### config.mk
export PLATFORM = ihp-sg13g2
export DESIGN_NAME = codec_i2c_arbiter_flat
export DESIGN_NICKNAME = d
export VERILOG_FILES = /design/src/rtl/sound_pkg.sv /design/src/rtl/codec_i2c_arbiter_if.sv /design/src/rtl/codec_i2c_arbiter_rr_arbiter.sv /design/src/rtl/codec_i2c_arbiter.sv /design/src/flat_wrapper.sv
export SDC_FILE = /design/constraint.sdc
export NUM_CORES = 1
export LEC_CHECK = 0
export BUFFER_PORTS_ARGS = -buffer_cell sg13g2_buf_4
export CORE_MARGIN = 17
export CORE_UTILIZATION = 55
export CTS_BUF_LIST = sg13g2_buf_16
export DETAILED_ROUTE_END_ITERATION = 6
export GPL_ROUTABILITY_DRIVEN = 0
export PLACE_DENSITY_LB_ADDON = 0.08
export SYNTH_ARGS = -nofsm -noshare
export SYNTH_HDL_FRONTEND = slang
export SYNTH_HIERARCHICAL = 1
export SYNTH_SLANG_ARGS = --single-unit
### constraint.sdc
create_clock -name clk -period 1.75 [get_ports clk]
set_input_delay 0 -clock clk [delete_from_list [all_inputs] [get_ports clk]]
set_output_delay 0 -clock clk [all_outputs]
set_load 0.01 [all_outputs]
### src/rtl/sound_pkg.sv
`default_nettype none
// ---------------------------------------------------------------------------
// sound_pkg : codec I2C address, codec register map and arbiter FSM states
// Rev 1.0
// ---------------------------------------------------------------------------
package sound_pkg;

  localparam logic [7:0] CODEC_I2C_ADDR = 8'h34;

  // Codec register addresses, already shifted into the 7-bit-address/9-bit-data word
  localparam logic [7:0] L_LINE_CTRL  = 8'h00;
  localparam logic [7:0] R_LINE_CTRL  = 8'h02;
  localparam logic [7:0] L_HEAD_CTRL  = 8'h04;
  localparam logic [7:0] R_HEAD_CTRL  = 8'h06;
  localparam logic [7:0] ANALOG_PATH  = 8'h08;
  localparam logic [7:0] DIGITAL_PATH = 8'h0A;
  localparam logic [7:0] PW_DOWN_CTRL = 8'h0C;
  localparam logic [7:0] AUDIO_FORMAT = 8'h0E;
  localparam logic [7:0] SAMPLE_CTRL  = 8'h10;
  localparam logic [7:0] ACTIVE       = 8'h12;
  localparam logic [7:0] CODEC_RESET  = 8'h1E;

  typedef enum logic [1:0] {
    ST_IDLE = 2'd0,
    ST_BUSY = 2'd1,
    ST_GAP  = 2'd2
  } arb_state_t;

  function automatic logic [15:0] codec_word(input logic [7:0] reg_addr,
                                             input logic [7:0] value);
    return {reg_addr, value};
  endfunction

endpackage
`default_nettype wire

### src/rtl/codec_i2c_arbiter_if.sv
`default_nettype none
// ---------------------------------------------------------------------------
// codec_i2c_arbiter_if : requester and I2C-generator signals of the arbiter
// Rev 1.0
// ---------------------------------------------------------------------------
interface codec_i2c_arbiter_if #(
  parameter int NREQ = 2
);
  localparam int GW = (NREQ > 1) ? $clog2(NREQ) : 1;

  logic [NREQ-1:0]       req;
  logic [NREQ-1:0][15:0] req_data;
  logic [NREQ-1:0]       done;
  logic                  err;
  logic                  busy;
  logic [GW-1:0]         grant;
  logic                  go;
  logic [23:0]           i2c_data;
  logic                  i2c_end;
  logic                  i2c_ack;

  modport slave (
    input  req, req_data, i2c_end, i2c_ack,
    output done, err, busy, grant, go, i2c_data
  );

  modport master (
    output req, req_data, i2c_end, i2c_ack,
    input  done, err, busy, grant, go, i2c_data
  );

endinterface
`default_nettype wire

### src/rtl/codec_i2c_arbiter_rr_arbiter.sv
`default_nettype none
// ---------------------------------------------------------------------------
// rr_arbiter : combinational round-robin pick, searching from last grant + 1
// Rev 1.0
// ---------------------------------------------------------------------------
module rr_arbiter #(
  parameter int NREQ = 2,
  parameter int GW   = (NREQ > 1) ? $clog2(NREQ) : 1
) (
  input  wire [NREQ-1:0] req,
  input  wire [GW-1:0]   last,
  output logic           valid,
  output logic [GW-1:0]  pick
);

  localparam logic [GW:0] N_W = (GW + 1)'(NREQ);

  logic [GW:0] cand;

  // One extra bit holds last+offset before the single modulo-NREQ fold
  always_comb begin
    valid = 1'b0;
    pick  = last;
    cand  = '0;
    for (int i = 0; i < NREQ; i++) begin
      cand = {1'b0, last} + (GW + 1)'(i + 1);
      if (cand >= N_W) begin
        cand = cand - N_W;
      end
      if (!valid && req[cand[GW-1:0]]) begin
        valid = 1'b1;
        pick  = cand[GW-1:0];
      end
    end
  end

endmodule
`default_nettype wire

### src/rtl/codec_i2c_arbiter.sv
`default_nettype none
// ---------------------------------------------------------------------------
// codec_i2c_arbiter : round-robin sharing of the codec I2C generator with retry/timeout
// Rev 1.0
// ---------------------------------------------------------------------------
module codec_i2c_arbiter
  import sound_pkg::*;
#(
  parameter int         NREQ      = 2,
  parameter logic [7:0] DEV_ADDR  = CODEC_I2C_ADDR,
  parameter int         MAX_RETRY = 3,
  parameter int         TIMEOUT   = 64
) (
  input wire                 clk,
  input wire                 nrst,
  input wire                 en,
  codec_i2c_arbiter_if.slave bus
);

  localparam int GW = (NREQ > 1) ? $clog2(NREQ) : 1;
  localparam int TW = $clog2(TIMEOUT + 1);
  localparam int RW = (MAX_RETRY > 0) ? $clog2(MAX_RETRY + 1) : 1;

  localparam logic [TW-1:0] TMAX = TW'(TIMEOUT);
  localparam logic [RW-1:0] RMAX = RW'(MAX_RETRY);
  localparam logic [GW-1:0] GRANT_RST = GW'(NREQ - 1);

  arb_state_t      state;
  logic [GW-1:0]   grant_q;
  logic [GW-1:0]   pick;
  logic            pick_valid;
  logic            go_q;
  logic            err_q;
  logic            result;
  logic            restart;
  logic [NREQ-1:0] done_q;
  logic [23:0]     data_q;
  logic [TW-1:0]   tcnt;
  logic [TW-1:0]   tcnt_next;
  logic [RW-1:0]   rcnt;

  rr_arbiter #(
    .NREQ (NREQ),
    .GW   (GW)
  ) u_rr (
    .req   (bus.req),
    .last  (grant_q),
    .valid (pick_valid),
    .pick  (pick)
  );

  assign tcnt_next = (tcnt == TMAX) ? tcnt : tcnt + 1'b1;

  always_ff @(posedge clk or negedge nrst) begin
    if (!nrst) begin
      state   <= ST_IDLE;
      grant_q <= GRANT_RST;
      go_q    <= 1'b0;
      err_q   <= 1'b0;
      result  <= 1'b0;
      restart <= 1'b0;
      done_q  <= '0;
      data_q  <= '0;
      tcnt    <= '0;
      rcnt    <= '0;
    end else begin
      // done/err live for one clk regardless of the tick
      done_q <= '0;
      err_q  <= 1'b0;
      if (en) begin
        case (state)
          ST_IDLE: begin
            if (pick_valid) begin
              grant_q <= pick;
              data_q  <= {DEV_ADDR, bus.req_data[pick]};
              go_q    <= 1'b1;
              tcnt    <= '0;
              rcnt    <= '0;
              restart <= 1'b0;
              result  <= 1'b0;
              state   <= ST_BUSY;
            end
          end
          ST_BUSY: begin
            tcnt <= tcnt_next;
            if (bus.i2c_end) begin
              go_q  <= 1'b0;
              state <= ST_GAP;
              if (bus.i2c_ack && (rcnt < RMAX)) begin
                rcnt    <= rcnt + 1'b1;
                restart <= 1'b1;
                result  <= 1'b0;
              end else begin
                restart <= 1'b0;
                result  <= bus.i2c_ack;
              end
            end else if (tcnt_next == TMAX) begin
              go_q    <= 1'b0;
              restart <= 1'b0;
              result  <= 1'b1;
              state   <= ST_GAP;
            end
          end
          ST_GAP: begin
            if (restart) begin
              go_q    <= 1'b1;
              tcnt    <= '0;
              restart <= 1'b0;
              state   <= ST_BUSY;
            end else begin
              done_q[grant_q] <= 1'b1;
              err_q           <= result;
              state           <= ST_IDLE;
            end
          end
          default: begin
            go_q  <= 1'b0;
            state <= ST_IDLE;
          end
        endcase
      end
    end
  end

  assign bus.done     = done_q;
  assign bus.err      = err_q;
  assign bus.busy     = (state != ST_IDLE);
  assign bus.grant    = grant_q;
  assign bus.go       = go_q;
  assign bus.i2c_data = data_q;

endmodule
`default_nettype wire

### src/flat_wrapper.sv
// flat-port wrapper written by rule: the top's interface ports become plain ports
module codec_i2c_arbiter_flat import sound_pkg::*;
#(
  parameter int         NREQ      = 2,
  parameter logic [7:0] DEV_ADDR  = CODEC_I2C_ADDR,
  parameter int         MAX_RETRY = 3,
  parameter int         TIMEOUT   = 64
)
  (clk, nrst, en, bus_req, bus_req_data, bus_i2c_end, bus_i2c_ack, bus_done, bus_err, bus_busy, bus_grant, bus_go, bus_i2c_data);
  codec_i2c_arbiter_if #(.NREQ(NREQ)) bus_i ();
  input wire clk;
  input wire nrst;
  input wire en;
  input wire logic [$bits(bus_i.req)-1:0] bus_req;
  input wire logic [$bits(bus_i.req_data)-1:0] bus_req_data;
  input wire logic [$bits(bus_i.i2c_end)-1:0] bus_i2c_end;
  input wire logic [$bits(bus_i.i2c_ack)-1:0] bus_i2c_ack;
  output wire logic [$bits(bus_i.done)-1:0] bus_done;
  output wire logic [$bits(bus_i.err)-1:0] bus_err;
  output wire logic [$bits(bus_i.busy)-1:0] bus_busy;
  output wire logic [$bits(bus_i.grant)-1:0] bus_grant;
  output wire logic [$bits(bus_i.go)-1:0] bus_go;
  output wire logic [$bits(bus_i.i2c_data)-1:0] bus_i2c_data;
  assign bus_i.req = bus_req;
  assign bus_i.req_data = bus_req_data;
  assign bus_i.i2c_end = bus_i2c_end;
  assign bus_i.i2c_ack = bus_i2c_ack;
  assign bus_done = bus_i.done;
  assign bus_err = bus_i.err;
  assign bus_busy = bus_i.busy;
  assign bus_grant = bus_i.grant;
  assign bus_go = bus_i.go;
  assign bus_i2c_data = bus_i.i2c_data;
  codec_i2c_arbiter #(.NREQ(NREQ), .DEV_ADDR(DEV_ADDR), .MAX_RETRY(MAX_RETRY), .TIMEOUT(TIMEOUT)) u_core (.clk(clk), .nrst(nrst), .en(en), .bus(bus_i));
endmodule
Word-level counts from Yosys, hierarchy flattened
Cells that the tools add are included.
{"block": "op_classes", "addsub": 6, "n_lt_le_gt_ge": 8, "n_eq_ne": 9, "muxes": 46, "reduce_logical": 15}
{"cell": "$mux 16", "count": 2}
{"cell": "$mux 1", "count": 25}
{"cell": "$mux 7", "count": 3}
{"cell": "$pmux 7 s3", "count": 1}
{"cell": "$mux 2", "count": 9}
{"cell": "$reduce_and 4->1", "count": 4}
{"cell": "$eq 7x7->1 const B", "count": 2}
{"cell": "$lt 1x2->1 const B", "count": 4}
{"cell": "$add 7x1->7 const B", "count": 1}
{"cell": "$ne 2x1->1 const B", "count": 3}
{"cell": "$pmux 1 s3", "count": 2}
{"cell": "$pmux 2 s3", "count": 1}
{"cell": "$reduce_and 3->1", "count": 2}
{"cell": "$reduce_and 5->1", "count": 1}
{"cell": "$ge 2x2->1 const B", "count": 2}
{"cell": "$pmux 2 s2", "count": 1}
{"cell": "$reduce_bool 2->1", "count": 2}
{"cell": "$logic_and 1x1->1", "count": 3}
{"cell": "$ne 3x2->1 const B", "count": 1}
{"cell": "$reduce_bool 3->1", "count": 1}
{"cell": "$add 1x1->2 const B", "count": 1}
{"cell": "$add 1x2->2 const B", "count": 1}
{"cell": "$add 2x1->2 const B", "count": 1}
{"cell": "$eq 2x1->1 const B", "count": 1}
{"cell": "other kinds (9)", "count": 10}
{"block": "totals", "regBits": 35, "out_inout_bits": 30}

Logic depth before layout (Yosys ltp)
Gate-level depths: netlist of the first run.
{"block": "depth", "word_depth": 11, "depth_mapped": 7}

Hierarchy
Netlist of the first run, hierarchy kept.
{"module": "codec_i2c_arbiter", "n_inst": 1, "cells_per_inst": 204, "area_each_um2": 3231.4}
{"module": "rr_arbiter", "n_inst": 1, "cells_per_inst": 3, "area_each_um2": 32.7}

Worst setup path after synthesis of the first run
No wires, ideal clock.
{"block": "synth_path", "path_type": "reg-to-reg", "start": "register u_core.tcnt[0]", "end": "register u_core.go_q, in the netlist u_core/bus.go", "setup_ns": 0.123, "arrival_ns": 0.975, "path_slack_ns": 0.652, "stages_incl_launch_ff": 8, "cell_sequence": "dfrbpq_1 and4_1 buf_8 nand4_1 and3_1 buf_4 nand3b_1 a21oi_1"}
{"block": "synth_between", "elab_chain_len": 5, "elab_cells_between_ends": 6, "classes_between": "add/sub (1); eq/ne (3); mux (1); reduce/logical (1)"}
{"element": "from (decl)", "line": "codec_i2c_arbiter.sv:38", "rtl": "logic [TW-1:0] tcnt;"}
{"element": "from (signal assigned)", "line": "codec_i2c_arbiter.sv:85", "rtl": "tcnt <= tcnt_next;"}
{"element": "$add 7x1->7 or $eq 7x7->1 (tied branches)", "line": "codec_i2c_arbiter.sv:52", "rtl": "assign tcnt_next = (tcnt == TMAX) ? tcnt : tcnt + 1'b1;"}
{"element": "$mux 7 *", "line": "codec_i2c_arbiter.sv:52"}
{"element": "$eq 7x7->1 *", "line": "codec_i2c_arbiter.sv:97", "rtl": "end else if (tcnt_next == TMAX) begin"}
{"element": "$ne 3x2->1 (no line) *"}
{"element": "$reduce_and 4->1 (no line) *"}
{"element": "to (signal assigned)", "line": "codec_i2c_arbiter.sv:58", "rtl": "go_q <= 1'b0;"}
{"element": "to (signal assigned)", "line": "codec_i2c_arbiter.sv:98", "rtl": "go_q <= 1'b0;"}
{"element": "to (signal assigned)", "line": "codec_i2c_arbiter.sv:106", "rtl": "go_q <= 1'b1;"}
{"element": "to (decl)", "line": "codec_i2c_arbiter.sv:32", "rtl": "logic go_q;"}
Mark *: on every way between the ends. The rest lies on a longest branch, timed or not.
A chain may end at the register's enable or synchronous reset.

Worst setup path in the final report of the first run
Same ends and word-level chain as after synthesis.

==> summary.md, run 1 <==
| Metric | Value |
|---|---|
| Power density cells | 769 nW/µm² |
| Estimated wirelength of the detail-placed design | 5220 µm |
| Initial Util | 0.595 |
| Die Wd | 111 µm |
| Layout Skew | 0.00290 ns |
| Worst EP required | 1.78 ns |
| Final #Nets | 320 |
| Top cells by count, synth | a21oi_1, dfrbpq_1, nor2_1 |
| Via density | 5.53 |
| CP max stage cell | dfrbpq_1 |
| Routed wl Metal3 | 2730 µm |
| Post-CTS setup buffers | 0 |
| Crit path largest cell delay | 0.26 ns |
| Endpoints failing hold | 0 |
| Pleak | 101 nW |
| Top Ports | 69 |
| Part of the power in registers | 0.459 |
| Sum Neg Setup Slack | 0 ns |
| Final core utilization | 0.836 |
| Hold buffers post-CTS | 0 |
| Worst-margin pin slew | 0.298 ns |
| Startpoint types | register |
| VDD IR max | 3.00 mV |
| Clock-pin transition on the worst setup and hold timing paths | 0.02 ns |
| Die ar. | 12300 µm² |
| Final instance area | 4580 µm² |
| Initial antenna violation count | 0 |
| Placed Area | 4150 µm² |
| Top-count cell post-synth | a21oi_1 |
| Final Power | 3.53 mW |
| Crit Reg-Reg Endpoint | u_core/bus.go |
| Max Clock Freq | 0.817 GHz |
| Largest net degree at the start of global routing | 9 |
| Tmin final | 1.22 ns |
| Total number of vias | 1570 |
| Max FO, Critical Path | 8 |
| Final period util | 0.699 |
| DR iter-0 viols | 60 |
| Worst-Skew Late Latency | 0.16 ns |
| Root Buffer | buf_16 |
| CTS tree | built |
| GR Overflow Total | 0 |
| Max-slew violations | 0 |
| Antenna Diode Count | 0 |
| Crit path max-delay family | simple AND/OR/NAND/NOR gates |
| Clk sinks | 35 |
| DRT Metal2 WL | 3660 µm |
| Final Non-Filler Cells | 284 |
| Vias in the first global route | 1604 |
| Drt total wl | 6580 µm |
| Total GRT Usage | 0.0778 |
| Yosys top cell by area | dfrbpq_1 |
| Clk network pwr share | 0.291 |
| Buf+Inv Stages, Crit Path | 0 |
| Reg2reg path depth | 5 |
| Yosys warnings | 5 |
| CTS buffer count | 9 |
| Worst Setup End Kind | register |
| Placed cells | 270 |
| Crit path kind | register to register |
| Syn avg cell area | 15.8 µm² |
| Core Box Area | 5480 µm² |
| RR Startpoint | u_core/tcnt[0] |
| Post-synth top flop | dfrbpq_1 |
| Net Sw Frac | 0.240 |
| First-pass GRT wire length | 10400 µm |
| Post-cts gate resize count | 0 |
| Dpl ws | 0.555 ns |
| Max Cap Viol | 0 |
| Final setup viols | 0 |
| Die H | 111 µm |
| H-tree depth | 3 |
| PortBufs | 63 |
| Longest Clk Path Bufs | 2 |
| RSZ-0062 raised after global routing | no |
| Synth area leaders | dfrbpq_1, a21oi_1, nor2_1, nor2b_1, o21ai_1 |
| Netlist cell types | 31 |
| Sequential share of the synthesized area | 0.525 |
| # rows | 19 |
| Flop-to-flop setup slack | 0.53 ns |
| Fin Hold WS | 0.0473 ns |
| Metal4 routed WL | 187 µm |
| Routed Antenna Nets | 0 |
| Combinational share of power | 0.250 |
| N_taps | 0 |
| Cell Area, Synth | 3260 µm² |
| Remaining DRCs | 0 |
| Post-route worst setup slack | 0.526 ns |
| Max-fanout violation count | 0 |
| Cells after synthesis | 207 |
| Status | finished, final reports clean |
| Filler cells | 199 |
| Power Internal | 2.68 mW |
| Share of layout cells above drive strength 1 | 0.271 |
| HP Class | input port to asynchronous set/reset pin |
| Layout area overhead | 40.4% |
| Crit path DAT | 1.25 ns |
| DR WL/cell | 23.2 µm |
| DR pass1 iterations | 4 |
| Top-area cell type share of the netlist area | 0.525 |
| #FFs+latches synth | 35 |
| CP cell instances | and4_1 -> nand4_1 -> and3_1 -> nand3b_1 -> a21oi_1 |
| Worst rel slew slack | 0.881 |
| Switching pwr | 0.845 mW |
## area by class of cell
cell class / count / area [µm²] / share of cell area
flip-flops and latches: 35 / 1710 / 0.374
multi-input cells: 143 / 1320 / 0.289
repair buffers: 78 / 1020 / 0.223
clock buffers: 9 / 408 / 0.0891
inverters: 9 / 49.0 / 0.0107
tie cells: 5 / 36.3 / 0.00792
clock inverters: 5 / 27.2 / 0.00594
## layout by cell type, fill, tap and decap left out, types with 2 or more instances in the layout
cell type / synthesis / final
buf_4: 1 / 63
nor2_1: 24 / 24
or2_1: 2 / 2
buf_1: 13 / 15
nand4_1: 2 / 2
nor2b_1: 17 / 17
o21ai_1: 16 / 16
buf_16: 0 / 9
a21oi_1: 43 / 43
dfrbpq_1: 35 / 35
nand3_1: 5 / 5
nor4_1: 2 / 2
mux2_2: 2 / 2
inv_1: 9 / 14
nand3b_1: 3 / 3
nand2_1: 9 / 9
and2_1: 6 / 6
tielo: 1 / 5
## power by group through the flow
stage                     sequential (mW)  combinational [mW]  clock (mW)
after floorplan                      1.61               0.451           0
after global placement               1.61               0.866           0
after detailed placement             1.62               0.883           0
after CTS                            1.62               0.895        1.03
after global routing                 1.65               0.981        1.07
final                                1.62               0.883        1.03
## sequential cells by signal (all words and copies together), names as in the netlist
name and count:
u_core/result 1, u_core/rcnt 2, u_core/bus.grant 1, u_core/bus.go 1
u_core/state 2, u_core/tcnt 7, u_core/bus.done 2, u_core/restart 1
u_core/bus.err 1, u_core/bus.i2c_data 17
## per-layer routing
layer / vias up / GRT usage
Metal1: 868 / -
Metal2: 657 / 0.206
Metal3: 43 / 0.115
Metal4: 2 / 0.00156
Metal5: - / 0
## how the worst max path moves through the flow
stage	start	end	depth (start not counted)
final	u_core/tcnt[0]	u_core/bus.go	5
after global routing	u_core/bus.grant	u_core/bus.i2c_data[7]	7
after CTS	u_core/tcnt[0]	u_core/bus.go	5
after detailed placement	u_core/tcnt[0]	u_core/bus.go	5
after global placement	u_core/bus.grant	u_core/bus.i2c_data[2]	7
after floorplan	u_core/tcnt[0]	u_core/bus.go	7
## logic make-up (layout without fill, tap and decap cells)
family                    count (synthesis)  after routing  synth area share
buffers and inverters                    28            101            0.0667
AOI/OAI and AO/OA                        62             62             0.176
xor gates and xnor gates                  1              1           0.00445
DFF                                      35             35             0.525
and+or+nand+nor                          77             77             0.208
muxes                                     3              3            0.0178
other                                     1              5           0.00222
No activity file was read; power rests on OpenSTA's default activity.
==> inputs of run 2 (changes only) <==
--- a/config.mk
+++ b/config.mk
@@ -5,9 +5,10 @@
 export SDC_FILE = /design/constraint.sdc
 export NUM_CORES = 1
 export LEC_CHECK = 0
+export ABC_AREA = 1
 export BUFFER_PORTS_ARGS = -buffer_cell sg13g2_buf_4
 export CORE_MARGIN = 17
-export CORE_UTILIZATION = 55
+export CORE_UTILIZATION = 46
 export CTS_BUF_LIST = sg13g2_buf_16
 export DETAILED_ROUTE_END_ITERATION = 6
 export GPL_ROUTABILITY_DRIVEN = 0
==> constraint.sdc (replaced) <==
create_clock -name clk -period 1.1 [get_ports clk]
set_input_delay 0 -clock clk [delete_from_list [all_inputs] [get_ports clk]]
set_output_delay 0 -clock clk [all_outputs]
set_load 0.01 [all_outputs]
==> run 2 against run 1 <==
Compared with the run above: critical endpoint unchanged; cell count grew 15%; routed wire length grew 6.8%; non-clock buffer count grew 24; cell area grew 7.1%; the flow now finishes with violations (negative setup slack); via count grew 6.1%; global-route usage shrank 0.48 points; largest cell class unchanged; synthesized area grew 0.56%; synthesized cell count grew 6.8%; sequential power grew 64%; die area grew 14%; largest power group unchanged; critical path depth grew 6.
==> summary.md, run 2 <==
| Metric | Value |
|---|---|
| Worst Setup End Kind | register |
| Die Wd | 118 µm |
| Final Non-Filler Cells | 327 |
| Pleak | 156 nW |
| Routed Antenna Nets | 0 |
| Filler cells | 294 |
| PortBufs | 63 |
| Failing checks | negative setup slack |
| DR iter-0 viols | 86 |
| Yosys top cell by area | dfrbpq_1 |
| Synth area leaders | dfrbpq_1, nor2_1, o21ai_1, a21oi_1, nand2b_1 |
| Crit Reg-Reg Endpoint | u_core/bus.go |
| Die H | 118 µm |
| Crit path DAT | 1.23 ns |
| Startpoint types | register |
| Largest net degree at the start of global routing | 9 |
| Clk sinks | 35 |
| Root Buffer | buf_16 |
| Worst-Skew Late Latency | 0.16 ns |
| Drt total wl | 7030 µm |
| Tmin final | 1.19 ns |
| Max FO, Critical Path | 5 |
| Layout area overhead | 49.5% |
| RSZ-0062 raised after global routing | yes |
| Yosys warnings | 5 |
| Power density cells | 1260 nW/µm² |
| Core Box Area | 6670 µm² |
| Layout Skew | 0.00459 ns |
| #FFs+latches synth | 35 |
| Dpl ws | -0.0471 ns |
| Via density | 5.09 |
| Estimated wirelength of the detail-placed design | 5340 µm |
| Worst EP required | 1.14 ns |
| Flop-to-flop setup slack | -0.09 ns |
| # rows | 21 |
| Remaining DRCs | 0 |
| Post-synth top flop | dfrbpq_1 |
| Worst rel slew slack | 0.909 |
| Total number of vias | 1665 |
| Final period util | 1.08 |
| Sequential share of the synthesized area | 0.522 |
| Cell Area, Synth | 3280 µm² |
| Max Clock Freq | 0.841 GHz |
| CTS tree | built |
| Max Cap Viol | 0 |
| Placed cells | 302 |
| Vias in the first global route | 1797 |
| Worst setup startpoint | u_core/tcnt[0] |
| Area of the multi-input gates | 1350 µm² |
| Commonest non-fill, non-tap cell in the layout | buf_4 |
| DR pass1 iterations | 4 |
| Worst-margin pin slew | 0.227 ns |
| VDD IR max | 6.35 mV |
| First-pass GRT wire length | 11200 µm |
| Antenna Diode Count | 0 |
| Final #Nets | 363 |
| Reg2reg path depth | 11 |
| Initial Util | 0.492 |
| Initial antenna violation count | 0 |
| Most frequent cells in the layout | buf_4, nor2_1, dfrbpq_1, buf_1, o21ai_1 |
| Post-route worst setup slack | -0.0889 ns |
| Status | finished, violations left |
| Sum Neg Setup Slack | -0.382 ns |
| HP Class | input port to asynchronous set/reset pin |
| Top Ports | 69 |
| Final Power | 6.20 mW |
| Placed Area | 4350 µm² |
| Syn avg cell area | 14.9 µm² |
| RR Startpoint | u_core/tcnt[0] |
| Share of layout cells above drive strength 1 | 0.352 |
| CTS buffer count | 9 |
| Top-area cell type share of the netlist area | 0.522 |
| Register Area | 1720 µm² |
| DR WL/cell | 21.5 µm |
| Crit path kind | register to register |
| Endpoints failing hold | 0 |
| Cells after synthesis | 221 |
| Final setup viols | 5 |
| Longest Clk Path Bufs | 2 |
| Die ar. | 14000 µm² |
| Final instance area | 4910 µm² |
| Max-slew violations | 0 |
| Hold buffers post-CTS | 0 |
| Max FFs per register | 17 |
| Clock-pin transition on the worst setup and hold timing paths | 0.02 ns |
| Max-fanout violation count | 0 |
| Netlist cell types | 21 |
| H-tree depth | 3 |
| N_taps | 0 |
| Top cells by count, synth | dfrbpq_1, nor2_1, o21ai_1 |
| Total GRT Usage | 0.0730 |
| GR Overflow Total | 0 |
[run 2: cell types whose count changed after synthesis, sizes merged, moves of 6 or more]
cell / delta
inv: +13
nor2: +11
nor2b: -13
nand2: +20
o21ai: +11
a21oi: -21
and2: -6
nand2b: +17
[run 2: cell families (layout without fill, tap and decap cells)]
| family | count (synthesis) | in the layout | share of synthesized area |
|---|---|---|---|
| flip-flops | 35 | 35 | 0.522 |
| buffers and inverters | 36 | 138 | 0.0735 |
| AND/OR/NAND/NOR | 97 | 97 | 0.252 |
| AO/OA/AOI/OAI | 49 | 49 | 0.137 |
| XOR/XNOR | 3 | 3 | 0.0133 |
| other | 1 | 5 | 0.00221 |
[run 2: worst max-delay path, stage by stage (launching register included)]
cell	delay [ns]
dfrbpq_2	0.18
nand2_2	0.07
nor3_2	0.12
nand3_1	0.18
nand2_1	0.08
nand2_2	0.06
nor2b_2	0.06
nand2_2	0.06
nand2_2	0.07
nand2_2	0.08
nor2_2	0.07
nor2_1	0.04
[run 2: per-stage QoR]
stage	hold slack (ns)	util
after global placement	0.203	0.652
after global routing	0.0288	0.736
after detailed placement	0.201	0.652
after floorplan	0.0970	-
after CTS	0.0350	0.727
final	0.0428	0.736
[run 2: what timing repair did]
item,in CTS,in global routing
setup buffers,6,7
pin swaps,9,8
resized for setup,5,10
setup endpoints to repair,5,20
[run 2: worst max-delay path by stage]
stage / end / depth (start not counted)
6_report: u_core/bus.go / 11
4_1_cts: u_core/bus.go / 11
2_1_floorplan: u_core/bus.go / 11
3_5_place_dp: u_core/bus.go / 11
5_1_grt: u_core/bus.go / 11
3_3_place_gp: u_core/bus.go / 11
[run 2: layout make-up]
cell class	count	share of cell area
flip-flops and latches	35	0.350
multi-input cells	149	0.275
repair buffers	102	0.249
clock buffers	9	0.0832
inverters	22	0.0296
tie cells	5	0.00739
clock inverters	5	0.00555
[run 2: layer usage]
layer   routed length [µm]  part of all wire  global-route usage  vias to the layer above
Metal1                   -                 -                   -                      930
Metal2                3980              0.57               0.190                      706
Metal4                 139             0.020                   0                        0
Metal5                   0                 0                   0                        -
Metal3                2900              0.41               0.111                       29
[run 2: report_power, final]
| part | total (mW) | internal [mW] | switching, mW |
|---|---|---|---|
| combinational | 1.89 | 0.922 | 0.964 |
| sequential | 2.66 | 2.44 | 0.213 |
| clock | 1.66 | 1.20 | 0.455 |
==> inputs of run 3 (changes only) <==
--- a/config.mk
+++ b/config.mk
@@ -12,8 +12,8 @@
 export CTS_BUF_LIST = sg13g2_buf_16
 export DETAILED_ROUTE_END_ITERATION = 6
 export GPL_ROUTABILITY_DRIVEN = 0
-export PLACE_DENSITY_LB_ADDON = 0.08
+export HOLD_SLACK_MARGIN = 0.06
+export PLACE_DENSITY = 0.78
 export SYNTH_ARGS = -nofsm -noshare
 export SYNTH_HDL_FRONTEND = slang
-export SYNTH_HIERARCHICAL = 1
 export SYNTH_SLANG_ARGS = --single-unit
==> run 3 against run 2 <==
Compared with the run above: the flow still finishes with violations (negative setup slack); clock-buffer cell count unchanged; global-route usage rose by 2.9 points; routed wire length up 36%; maximum frequency down 8.6%; register-to-register slack lost 0.11 ns; sequential power is 5% lower; clock skew down 0.0023 ns; critical endpoint is now u_core.result; largest power group unchanged; highest routed layer is now Metal5.
==> summary.md, run 3 <==
| Metric | Value |
|---|---|
| # rows | 21 |
| Total GRT Usage | 0.102 |
| Initial antenna violation count | 0 |
| CTS tree | built |
| Endpoints failing hold | 0 |
| Root Buffer | buf_16 |
| #FFs+latches synth | 35 |
| Metal4 routed WL | 682 µm |
| Post-synth top flop | dfrbpq_1 |
| Remaining DRCs | 0 |
| Status | finished, violations left |
| Antenna Diode Count | 0 |
| Die Wd | 117 µm |
| Clk network pwr share | 0.277 |
| Drt total wl | 9560 µm |
| Core Box Area | 6550 µm² |
| Worst-margin pin slew | 0.257 ns |
| Crit path largest cell delay | 0.20 ns |
| DR WL/cell | 26.0 µm |
| Max-slew violations | 0 |
| PortBufs | 63 |
| Most frequent CP cell | nand3_1 |
| Syn avg cell area | 14.6 µm² |
| Layout area overhead | 70.1% |
| N_taps | 0 |
| Tmin final | 1.30 ns |
| Routed Antenna Nets | 0 |
| RSZ-0062 raised after global routing | yes |
| First-pass GRT wire length | 15000 µm |
| Post-route worst setup slack | -0.201 ns |
| Crit path kind | register to register |
| DRT Metal2 WL | 5390 µm |
| Crit path DAT | 1.34 ns |
| Estimated wirelength of the detail-placed design | 5790 µm |
| CTS buffer count | 9 |
| Total number of vias | 2127 |
| H-tree depth | 3 |
| CP cell instances | nand2_2 -> nor2_2 -> nand3_1 -> xnor2_1 -> nor2_1 -> nand3_1 -> nand2_2 -> buf_1 -> nand3_1 -> nand2_1 |
| Commonest non-fill, non-tap cell in the layout | buf_4 |
| Failing checks | negative setup slack |
| Max Cap Viol | 0 |
| Metal4 GRT Util | 0.00379 |
| Combinational share of power | 0.302 |
| Routed wl Metal3 | 3480 µm |
| Via density | 5.80 |
| Cells after synthesis | 219 |
| Top Usage Layer GRT | Metal2 |
| Initial Util | 0.487 |
| GR Overflow Total | 0 |
| Longest Clk Path Bufs | 2 |
| Synth area leaders | dfrbpq_1, nand2_1, inv_1, a22oi_1, a21oi_1 |
| Net Sw Frac | 0.268 |
| Final period util | 1.18 |
| Startpoint types | register |
| Final #Nets | 403 |
| Vias in the first global route | 2122 |
| Top Ports | 69 |
| Clk sinks | 35 |
| Top-count cell post-synth | nand2_1 |
| Final Non-Filler Cells | 367 |
| Max Clock Freq | 0.769 GHz |
| Layout Skew | 0.00229 ns |
| DR iter-0 viols | 145 |
| Die H | 117 µm |
| Top cells by count, synth | nand2_1, dfrbpq_1, inv_1 |
| HP Class | input port to register |
| Clock-pin transition on the worst setup and hold timing paths | 0.02 ns |
| Power Internal | 4.41 mW |
| Most frequent cells in the layout | buf_4, nand2_1, buf_1, inv_1 |
| Dpl ws | -0.0811 ns |
| Max-fanout violation count | 0 |
| Worst Setup End Kind | register |
| Netlist cell types | 20 |
| VDD IR max | 9.66 mV |
| CP max stage cell | dfrbpq_2 |
| Yosys warnings | 1 |
| Max FFs per register | 17 |
| Switching pwr | 1.62 mW |
| Power density cells | 1110 nW/µm² |
| Largest net degree at the start of global routing | 9 |
| DR pass1 iterations | 4 |
| Pleak | 136 nW |
| Worst EP required | 1.14 ns |
| Crit path max-delay family | simple AND/OR/NAND/NOR gates |
| Top-area cell type share of the netlist area | 0.538 |
| Final setup viols | 5 |
| Sequential share of the synthesized area | 0.538 |
| Metal3 usage | 0.129 |
| Worst-Skew Late Latency | 0.16 ns |
| Placed cells | 310 |
| GR Util Metal2 | 0.297 |
| Part of the power in registers | 0.421 |
| Die ar. | 13800 µm² |
| Max FO, Critical Path | 7 |
| Yosys top cell by area | dfrbpq_1 |
| Sum Neg Setup Slack | -0.850 ns |
| Worst rel slew slack | 0.898 |
| Cell Area, Synth | 3190 µm² |
| Share of layout cells above drive strength 1 | 0.264 |
| Buf+Inv Stages, Crit Path | 1 |
## run 3: cell count changes in the layout (fill, tap and decap cells not counted), moves of 3 or more
cell / change
nand2_2: -9
nand3_1: +3
dlygate4sd3_1: +33
buf_1: +7
nand2b_1: -15
nor2b_2: -3
inv_1: +16
nand2_1: +30
nor2_1: -18
nor2_2: -3
a21oi_1: -3
o21ai_1: -17
a22oi_1: +16
## run 3: timing repair
item / 4_1_cts / 5_1_grt
cloned: 0 / 0
resized for setup: 3 / 16
hold endpoints to repair: 20 / 0
setup buffers: 9 / 5
endpoints found under the setup margin: 5 / 31
pin swaps: 6 / 8
hold buffers: 33 / 0
## run 3: cells by family after synthesis
| logic type | share of synthesized area |
|---|---|
| compound gates | 0.141 |
| xor+xnor | 0.0182 |
| buf+inv | 0.0916 |
| flops | 0.538 |
| other cells | 0.00228 |
| simple gates | 0.209 |
## run 3: path summary, 6_finish.rpt
kind	cells past startpoint	from	slack [ns]	to
max	10	u_core.tcnt[1]	-0.20	u_core.result
min	3	bus_req_data[20]	0.08	u_core.bus.i2c_data[4]
max reg2reg	10	u_core.tcnt[1]	-0.20	u_core.result
min reg2reg	2	u_core.rcnt[1]	0.29	u_core.rcnt[1]
max in group asynchronous	3	nrst	0.35	u_core.bus.i2c_data[14]
min in group asynchronous	2	nrst	0.42	u_core.bus.i2c_data[1]
## run 3: tightest hold or removal path, stage by stage
cell and delay [ns]:
buf_4 0.06, a21oi_1 0.07, a22oi_1 0.07
## run 3: per-layer routing
layer   up-vias  part of all wire
Metal5        -           0.00042
Metal4        2             0.071
Metal3      123              0.36
Metal2      982              0.56
Metal1     1020                 -
## run 3: layout make-up
class | count | area (µm²)
clock buffers | 9 | 408
flip-flops and latches | 35 | 1720
fillers | 210 | 1130
clock inverters | 5 | 27.2
repair buffers | 142 | 1820
inverters | 36 | 210
tie cells | 5 | 36.3
multi-input cells | 135 | 1210
## run 3: metrics by stage
stage / hold slack [ns] / instance area, µm² / power (mW) / utilization
after floorplan: 0.0970 / 3220 / 3.24 / -
after global placement: 0.173 / 4310 / 4.02 / 0.657
after detailed placement: 0.180 / 4310 / 4.06 / 0.657
after CTS: 0.0667 / 5350 / 5.85 / 0.817
after global routing: 0.0857 / 5430 / 6.29 / 0.828
final: 0.0790 / 5430 / 6.03 / 0.828
## run 3: power groups by stage
stage | registers, mW | clock network (mW) | logic [mW]
2_1_floorplan | 2.56 | 0 | 0.681
3_3_place_gp | 2.51 | 0 | 1.51
3_5_place_dp | 2.52 | 0 | 1.54
4_1_cts | 2.52 | 1.67 | 1.66
5_1_grt | 2.57 | 1.73 | 1.99
6_report | 2.54 | 1.67 | 1.82
